`src/rtl/barrel_pkg.sv`:
```
// -----------------------------------------------------------------------------
// barrel_pkg
//   Shared definitions for the pipelined barrel shifter: operation encodings
//   and a constant-function log2 for tools that lack $clog2.
//   Ports: none (package).
// -----------------------------------------------------------------------------
package barrel_pkg;

   localparam logic [1:0] MODE_SLL = 2'b00;
   localparam logic [1:0] MODE_SRL = 2'b01;
   localparam logic [1:0] MODE_SRA = 2'b10;
   localparam logic [1:0] MODE_ROL = 2'b11;

   // Ceiling log2, usable in parameter expressions.
   function automatic int clog2(input int value);
      int r;
      int v;
      r = 0;
      v = value - 1;
      while (v > 0) begin
         r = r + 1;
         v = v >>> 1;
      end
      return r;
   endfunction

endpackage

```
`src/rtl/pipelined_barrel_shifter_if.sv`:
```
// -----------------------------------------------------------------------------
// pipelined_barrel_shifter_if
//   Operand/result bus of the pipelined barrel shifter with valid/ready
//   handshakes on both sides.
//   Signals:
//     in_valid, in_ready  input handshake
//     x                   operand
//     shift_n             shift amount, MSB flags amounts >= WIDTH
//     mode                00 SLL, 01 SRL, 10 SRA, 11 ROL
//     out_valid, out_ready output handshake
//     y, zero             result and (y == 0) flag
//   Modports: master drives operations and consumes results; slave is the
//   shifter.
// -----------------------------------------------------------------------------
interface pipelined_barrel_shifter_if #(
   parameter int WIDTH = 8
);
   localparam int SHIFT_W = barrel_pkg::clog2(WIDTH);
   localparam int AMT_W   = SHIFT_W + 1;

   logic             in_valid;
   logic             in_ready;
   logic [WIDTH-1:0] x;
   logic [AMT_W-1:0] shift_n;
   logic [1:0]       mode;
   logic             out_valid;
   logic             out_ready;
   logic [WIDTH-1:0] y;
   logic             zero;

   modport master (
      output in_valid, x, shift_n, mode, out_ready,
      input  in_ready, out_valid, y, zero
   );

   modport slave (
      input  in_valid, x, shift_n, mode, out_ready,
      output in_ready, out_valid, y, zero
   );

endinterface

```
`src/rtl/barrel_stage.sv`:
```
// -----------------------------------------------------------------------------
// barrel_stage
//   One registered log2 stage of the barrel shifter. Shifts or rotates the
//   incoming data by DIST when its amount bit is set, otherwise passes it
//   through, and forwards mode/amount/valid to the next stage.
//   Ports:
//     clk, rst_n           clock, synchronous active-low reset
//     en                   pipeline advance
//     vld_in/vld_out       stage valid
//     data_in/data_out     data word
//     mode_in/mode_out     operation
//     amt_in/amt_out       remaining shift amount
//     zero_out             registered (data_out == 0), final stage only
// -----------------------------------------------------------------------------
module barrel_stage
   import barrel_pkg::*;
#(
   parameter int WIDTH = 8,
   parameter int DIST  = 1,
   parameter bit LAST  = 1'b0
) (
   input  logic                             clk,
   input  logic                             rst_n,
   input  logic                             en,
   input  logic                             vld_in,
   input  logic [WIDTH-1:0]                 data_in,
   input  logic [1:0]                       mode_in,
   input  logic [barrel_pkg::clog2(WIDTH)-1:0] amt_in,
   output logic                             vld_out,
   output logic [WIDTH-1:0]                 data_out,
   output logic [1:0]                       mode_out,
   output logic [barrel_pkg::clog2(WIDTH)-1:0] amt_out,
   output logic                             zero_out
);

   localparam int SHIFT_W = clog2(WIDTH);
   localparam int BIT     = clog2(DIST);

   function automatic logic [WIDTH-1:0] shift_dist(input logic [WIDTH-1:0] d,
                                                    input logic [1:0]       m);
      logic signed [WIDTH-1:0] sd;
      logic        [WIDTH-1:0] r;
      sd = d;
      case (m)
         MODE_SLL: r = d << DIST;
         MODE_SRL: r = d >> DIST;
         MODE_SRA: r = $unsigned(sd >>> DIST);
         default:  r = (d << DIST) | (d >> (WIDTH - DIST));
      endcase
      return r;
   endfunction

   logic [WIDTH-1:0]   shifted;
   logic               vld_q;
   logic [WIDTH-1:0]   data_q;
   logic [1:0]         mode_q;
   logic [SHIFT_W-1:0] amt_q;

   assign shifted = amt_in[BIT] ? shift_dist(data_in, mode_in) : data_in;

   // ---- stage register ----
   always_ff @(posedge clk) begin
      if (!rst_n) begin
         vld_q <= 1'b0;
      end else if (en) begin
         vld_q <= vld_in;
      end
   end

   always_ff @(posedge clk) begin
      if (LAST && !rst_n) begin
         data_q <= '0;
      end else if (en) begin
         data_q <= shifted;
         mode_q <= mode_in;
         amt_q  <= amt_in;
      end
   end

   if (LAST) begin : g_zero
      logic zero_q;
      always_ff @(posedge clk) begin
         if (!rst_n) begin
            zero_q <= 1'b0;
         end else if (en) begin
            zero_q <= (shifted == '0);
         end
      end
      assign zero_out = zero_q;
   end else begin : g_no_zero
      assign zero_out = 1'b0;
   end

   assign vld_out  = vld_q;
   assign data_out = data_q;
   assign mode_out = mode_q;
   assign amt_out  = amt_q;

endmodule

```
`src/rtl/pipelined_barrel_shifter.sv`:
```
// -----------------------------------------------------------------------------
// pipelined_barrel_shifter
//   Pipelined SLL/SRL/SRA/ROL barrel shifter with valid/ready flow control.
//   A capture stage resolves out-of-range amounts, then one barrel_stage per
//   shift-amount bit applies a power-of-two shift. All stages advance
//   together; a stalled output freezes the whole pipe. Latency SHIFT_W+1.
//   Ports:
//     clk    clock, all logic on posedge
//     rst_n  synchronous active-low reset (drops in-flight operations)
//     bus    pipelined_barrel_shifter_if.slave: operand in, result out
// -----------------------------------------------------------------------------
module pipelined_barrel_shifter
   import barrel_pkg::*;
#(
   parameter int WIDTH = 8
) (
   input logic                        clk,
   input logic                        rst_n,
   pipelined_barrel_shifter_if.slave  bus
);

   localparam int SHIFT_W = clog2(WIDTH);

   logic               adv;
   logic               ovf;
   logic [SHIFT_W-1:0] cap_amt;
   logic [WIDTH-1:0]   cap_data;

   logic               vld_p0;
   logic [WIDTH-1:0]   data_p0;
   logic [1:0]         mode_p0;
   logic [SHIFT_W-1:0] amt_p0;

   logic               st_vld  [1:SHIFT_W];
   logic [WIDTH-1:0]   st_data [1:SHIFT_W];
   logic [1:0]         st_mode [1:SHIFT_W];
   logic [SHIFT_W-1:0] st_amt  [1:SHIFT_W];
   logic               st_zero [1:SHIFT_W];

   // Only a held (valid, not accepted) result stops the pipe, so bubbles
   // are never squeezed out and the input side sees the same condition.
   assign adv          = !(bus.out_valid && !bus.out_ready);
   assign bus.in_ready = adv;

   // Out-of-range amounts are resolved here so later stages only see
   // amounts below WIDTH; rotate just wraps.
   always_comb begin
      ovf      = bus.shift_n[SHIFT_W];
      cap_data = bus.x;
      cap_amt  = bus.shift_n[SHIFT_W-1:0];
      if (ovf && (bus.mode != MODE_ROL)) begin
         cap_amt  = '0;
         cap_data = (bus.mode == MODE_SRA) ? {WIDTH{bus.x[WIDTH-1]}} : '0;
      end
   end

   // ---- stage 0: capture ----
   always_ff @(posedge clk) begin
      if (!rst_n) begin
         vld_p0 <= 1'b0;
      end else if (adv) begin
         vld_p0 <= bus.in_valid;
      end
   end

   always_ff @(posedge clk) begin
      if (adv) begin
         data_p0 <= cap_data;
         mode_p0 <= bus.mode;
         amt_p0  <= cap_amt;
      end
   end

   // ---- stages 1..SHIFT_W: shift by 2^(k-1) ----
   for (genvar k = 1; k <= SHIFT_W; k++) begin : g_stage
      logic               v_in;
      logic [WIDTH-1:0]   d_in;
      logic [1:0]         m_in;
      logic [SHIFT_W-1:0] a_in;

      if (k == 1) begin : g_first
         assign v_in = vld_p0;
         assign d_in = data_p0;
         assign m_in = mode_p0;
         assign a_in = amt_p0;
      end else begin : g_next
         assign v_in = st_vld[k-1];
         assign d_in = st_data[k-1];
         assign m_in = st_mode[k-1];
         assign a_in = st_amt[k-1];
      end

      barrel_stage #(
         .WIDTH (WIDTH),
         .DIST  (1 << (k - 1)),
         .LAST  (k == SHIFT_W)
      ) u_stage (
         .clk      (clk),
         .rst_n    (rst_n),
         .en       (adv),
         .vld_in   (v_in),
         .data_in  (d_in),
         .mode_in  (m_in),
         .amt_in   (a_in),
         .vld_out  (st_vld[k]),
         .data_out (st_data[k]),
         .mode_out (st_mode[k]),
         .amt_out  (st_amt[k]),
         .zero_out (st_zero[k])
      );
   end

   assign bus.out_valid = st_vld[SHIFT_W];
   assign bus.y         = st_data[SHIFT_W];
   assign bus.zero      = st_zero[SHIFT_W];

endmodule

```
`src/flat_wrapper.sv`:
```
// flat-port wrapper written by rule: the top's interface ports become plain ports
module pipelined_barrel_shifter_flat import barrel_pkg::*;
#(
   parameter int WIDTH = 8
)
  (clk, rst_n, bus_in_valid, bus_x, bus_shift_n, bus_mode, bus_out_ready, bus_in_ready, bus_out_valid, bus_y, bus_zero);
  pipelined_barrel_shifter_if #(.WIDTH(WIDTH)) bus_i ();
  input logic clk;
  input logic rst_n;
  input wire logic [$bits(bus_i.in_valid)-1:0] bus_in_valid;
  input wire logic [$bits(bus_i.x)-1:0] bus_x;
  input wire logic [$bits(bus_i.shift_n)-1:0] bus_shift_n;
  input wire logic [$bits(bus_i.mode)-1:0] bus_mode;
  input wire logic [$bits(bus_i.out_ready)-1:0] bus_out_ready;
  output wire logic [$bits(bus_i.in_ready)-1:0] bus_in_ready;
  output wire logic [$bits(bus_i.out_valid)-1:0] bus_out_valid;
  output wire logic [$bits(bus_i.y)-1:0] bus_y;
  output wire logic [$bits(bus_i.zero)-1:0] bus_zero;
  assign bus_i.in_valid = bus_in_valid;
  assign bus_i.x = bus_x;
  assign bus_i.shift_n = bus_shift_n;
  assign bus_i.mode = bus_mode;
  assign bus_i.out_ready = bus_out_ready;
  assign bus_in_ready = bus_i.in_ready;
  assign bus_out_valid = bus_i.out_valid;
  assign bus_y = bus_i.y;
  assign bus_zero = bus_i.zero;
  pipelined_barrel_shifter #(.WIDTH(WIDTH)) u_core (.clk(clk), .rst_n(rst_n), .bus(bus_i));
endmodule
```
`config.mk`:
```
export PLATFORM = asap7
export DESIGN_NAME = pipelined_barrel_shifter_flat
export DESIGN_NICKNAME = d
export VERILOG_FILES = /design/src/rtl/barrel_pkg.sv /design/src/rtl/pipelined_barrel_shifter_if.sv /design/src/rtl/barrel_stage.sv /design/src/rtl/pipelined_barrel_shifter.sv /design/src/flat_wrapper.sv
export SDC_FILE = /design/constraint.sdc
export NUM_CORES = 1
export LEC_CHECK = 0
export ABC_AREA = 1
export BUFFER_PORTS_ARGS = -buffer_cell BUFx2_ASAP7_75t_R
export CORE_UTILIZATION = 55
export CORNER = BC
export CTS_BUF_LIST = BUFx2_ASAP7_75t_R
export DETAILED_ROUTE_END_ITERATION = 8
export GPL_ROUTABILITY_DRIVEN = 1
export PLACE_DENSITY_LB_ADDON = 0.25
export REMOVE_ABC_BUFFERS = 1
export SETUP_SLACK_MARGIN = 15.0
export SLEW_MARGIN = 0
export SYNTH_ARGS = -nofsm -noshare
export SYNTH_HDL_FRONTEND = slang
export SYNTH_SLANG_ARGS = --single-unit
export TNS_END_PERCENT = 1
```
`constraint.sdc`:
```
# times in ps, capacitances in fF
create_clock -name clk -period 154 [get_ports clk]
set_input_delay 38.5 -clock clk [delete_from_list [all_inputs] [get_ports clk]]
set_output_delay 38.5 -clock clk [all_outputs]
set_load 0.5 [all_outputs]
```
==> run metrics <==
clock-pin slew on the worst setup and hold paths 30 ps; f_max 5880 MHz; final max-slew violation count 0; Fill cells 358; Mean Syn Cell Area 0.127 sq um; Global Route Usage Sum 7.07%; most frequent CP cell BUFx6f; Cell variety after synth 24; die width 10.1 um; I/O pins 29; nets 348; dpl ws -10.6 ps; share of post-route cells with drive strength above 1 30.1%; drt total wl 545 um; Yosys reg bits 49; Clock Path Buffers 2; global-route wire length before repair 940 um; TritonRoute pass-1 iters 3; Yosys warning count 1; FF-to-FF End u_core.data_p0[4]; number of diodes 0; Worst Setup Slack, final -16.0 ps; drt via density 6.18; peak fanout along the critical path 3; Worst Clk Skew 3.52 ps; Rows 29; CTS tree done; Placer Congestion 0.534; P per Cell Area 27,900 nW/um^2; clk sinks 49; CP Capture Type primary output; Starting Density 57.6%; crit share post-route 110%; core area 63.0 sq um; CTS buffer count 5; hpwl dp 441 um; DRC 0; grt total ovfl 0; r2r setup slk -5 ps; I/O Buffers 28; Cell Chain, Critical Path INVx3 -> NAND2x2 -> BUFx6f -> BUFx6f; worst r2r path cells 6; Period minus WS final 170 ps; largest net degree at the start of global routing 22; failing checks negative setup slack; status finished with violations; leak pwr 0.0251 uW; full die area 102 sq um; Setup violations, final 17; register area share after synthesis 39.4%; Synth Flop Type DFFHQNx1; HP Class input port to register; hold slack 10.4 ps; mapped cell area 36.3 sq um; FFs w/ async S/R, synth 0%; CP peak stage delay 45 ps; Crit Path Class register to primary output; Hold Startpoint bus_x[3]; total of max-cap violations 0; Tightest Pin Transition 69.3 ps; Initial DRC Count 16; CP Data Required Time 116 ps; Final Util 66.5%; Syn Inst Count 286; Worst setup SP type register; drt wl/cell 1.41 um; clk root buf BUFx2; Critical Path AT 132 ps; R2R Path Start u_core.g_stage[3].u_stage.vld_out; die height 10.1 um; area grow syn2layout 15.4%; H-tree levels 2; vias in the first global route 2,340; Worst slew margin 78.4%; slowest CP cell DFFHQNx1; DR vias 2,391; hold depth 3; maximum vdd drop 7350 uV; RSZ-0062 raised after global routing true; Final Hold Fails 0; latest clock arrival within the worst-skew pair 40 ps; post-route ant nets 0; Hold Path End u_core.data_p0[3]
-- final cells by class --
class                   count  area, sq um  area share (%)
multi-input cells         185         19.0            45.5
well taps                  58         1.69            4.04
clock inverters             1       0.0583           0.139
clock buffers               5        0.365           0.870
repair buffers             52         4.67            11.1
inverters                  37         1.75            4.18
flip-flops and latches     49         14.3            34.2
-- synth_stat cells (2+ instances only) --
cell	instances	area share, %
NOR3x1	2	0.88
NOR2x1	28	6.7
OA21x2	23	6.5
OR3x1	2	0.48
BUFx2	10	2.0
BUFx3	3	0.72
OAI21x1	4	1.3
NAND2x2	2	0.80
AND2x2	6	1.4
XOR2x2	2	0.88
AOI22x1	22	8.8
OAI22x1	2	0.80
AOI21x1	16	5.1
DFFHQNx1	49	39
OA211x2	2	0.64
AO21x1	36	8.7
AND3x1	4	0.96
INVx3	3	0.60
INVx1	34	4.1
NAND2x1	32	7.7
-- metal layers --
layer	vias up	wire length (um)	global-route usage [%]
M2	1265	200	13.3
M5	0	16	2.20
M7	-	0	0
M1	1030	-	-
M4	14	38	2.84
M3	82	290	15.8
M6	0	0	0
-- cells in the final DEF (no fill, tap or decap), drive strengths merged --
| cell type | Yosys | layout |
|---|---|---|
| OAI22 | 2 | 2 |
| NOR3 | 2 | 2 |
| BUF | 15 | 57 |
| AND3 | 4 | 4 |
| OR2 | 1 | 1 |
| AO21 | 36 | 36 |
| OA211 | 2 | 2 |
| DFFHQN | 49 | 49 |
| INV | 37 | 38 |
| XOR2 | 2 | 2 |
| AND2 | 6 | 6 |
| OAI21 | 4 | 4 |
| NAND2 | 34 | 34 |
| OA21 | 23 | 23 |
| NOR2 | 28 | 28 |
| OR3 | 2 | 2 |
| AOI21 | 16 | 16 |
| XNOR2 | 1 | 1 |
| AOI22 | 22 | 22 |
-- sequential cells by signal, summed over array words and instances, names as in the netlist --
register                         count
u_core.g_stage.u_stage.zero_out      1
u_core.data_p0                       8
u_core.g_stage.v_in                  1
u_core.g_stage.u_stage.amt_out       3
u_core.amt_p0                        3
u_core.g_stage.u_stage.data_out     24
u_core.g_stage.u_stage.mode_out      4
u_core.g_stage.u_stage.vld_out       3
u_core.g_stage.m_in                  2
-- stage by stage --
stage / setup TNS [ps] / instance area, sq um / power, uW / std cells
5_1_grt: -209 / 41.9 / 1210 / 387
3_3_place_gp: -69.9 / 41.0 / 990 / 379
2_1_floorplan: -2732 / 35.0 / 920 / 271
6_report: -72.2 / 41.9 / 1170 / 387
4_1_cts: -69.2 / 41.8 / 1180 / 387
3_5_place_dp: -98.2 / 41.0 / 994 / 379
-- where the power goes --
| group | internal [uW] | total [uW] | switching [uW] |
|---|---|---|---|
| sequential | 563 | 620 | 57.0 |
| clock | 46.7 | 188 | 141 |
| combinational | 176 | 361 | 185 |
| total | 786 | 1170 | 383 |
-- repair_timing --
| item | 4_1_cts | 5_1_grt |
|---|---|---|
| gates resized for setup | 15 | 1 |
| pin swaps | 8 | 3 |
| hold buffers | 0 | 0 |
| endpoints found under the setup margin | 43 | 56 |
| endpoints found under the hold margin | 0 | 0 |
| setup buffers | 2 | 0 |
-- logic make-up after synthesis --
kind of cell	after synthesis	share of synthesized area, %
xor gates and xnor gates	3	1.33
DFF	49	39.4
AOI/OAI and AO/OA	105	31.9
and+or+nand+nor	77	19.3
buffers and inverters	52	8.16
-- worst max-delay path: cells and delay by family (launching register included) --
| family | cells | cell delay [ps] |
|---|---|---|
| buffers and inverters | 3 | 34 |
| DFF | 1 | 45 |
| and+or+nand+nor | 1 | 10 |
-- worst max path at each step --
stage / from / endpoint / cells past startpoint
2_1_floorplan: bus_out_ready / u_core.data_p0[0] / 5
3_3_place_gp: bus_out_ready / u_core.data_p0[3] / 6
3_5_place_dp: bus_out_ready / u_core.data_p0[3] / 6
4_1_cts: u_core.g_stage[3].u_stage.vld_out / bus_in_ready / 4
5_1_grt: u_core.g_stage[3].u_stage.vld_out / bus_in_ready / 4
6_report: u_core.g_stage[3].u_stage.vld_out / bus_in_ready / 4
Note: power is estimated with default switching activity, not from simulation.
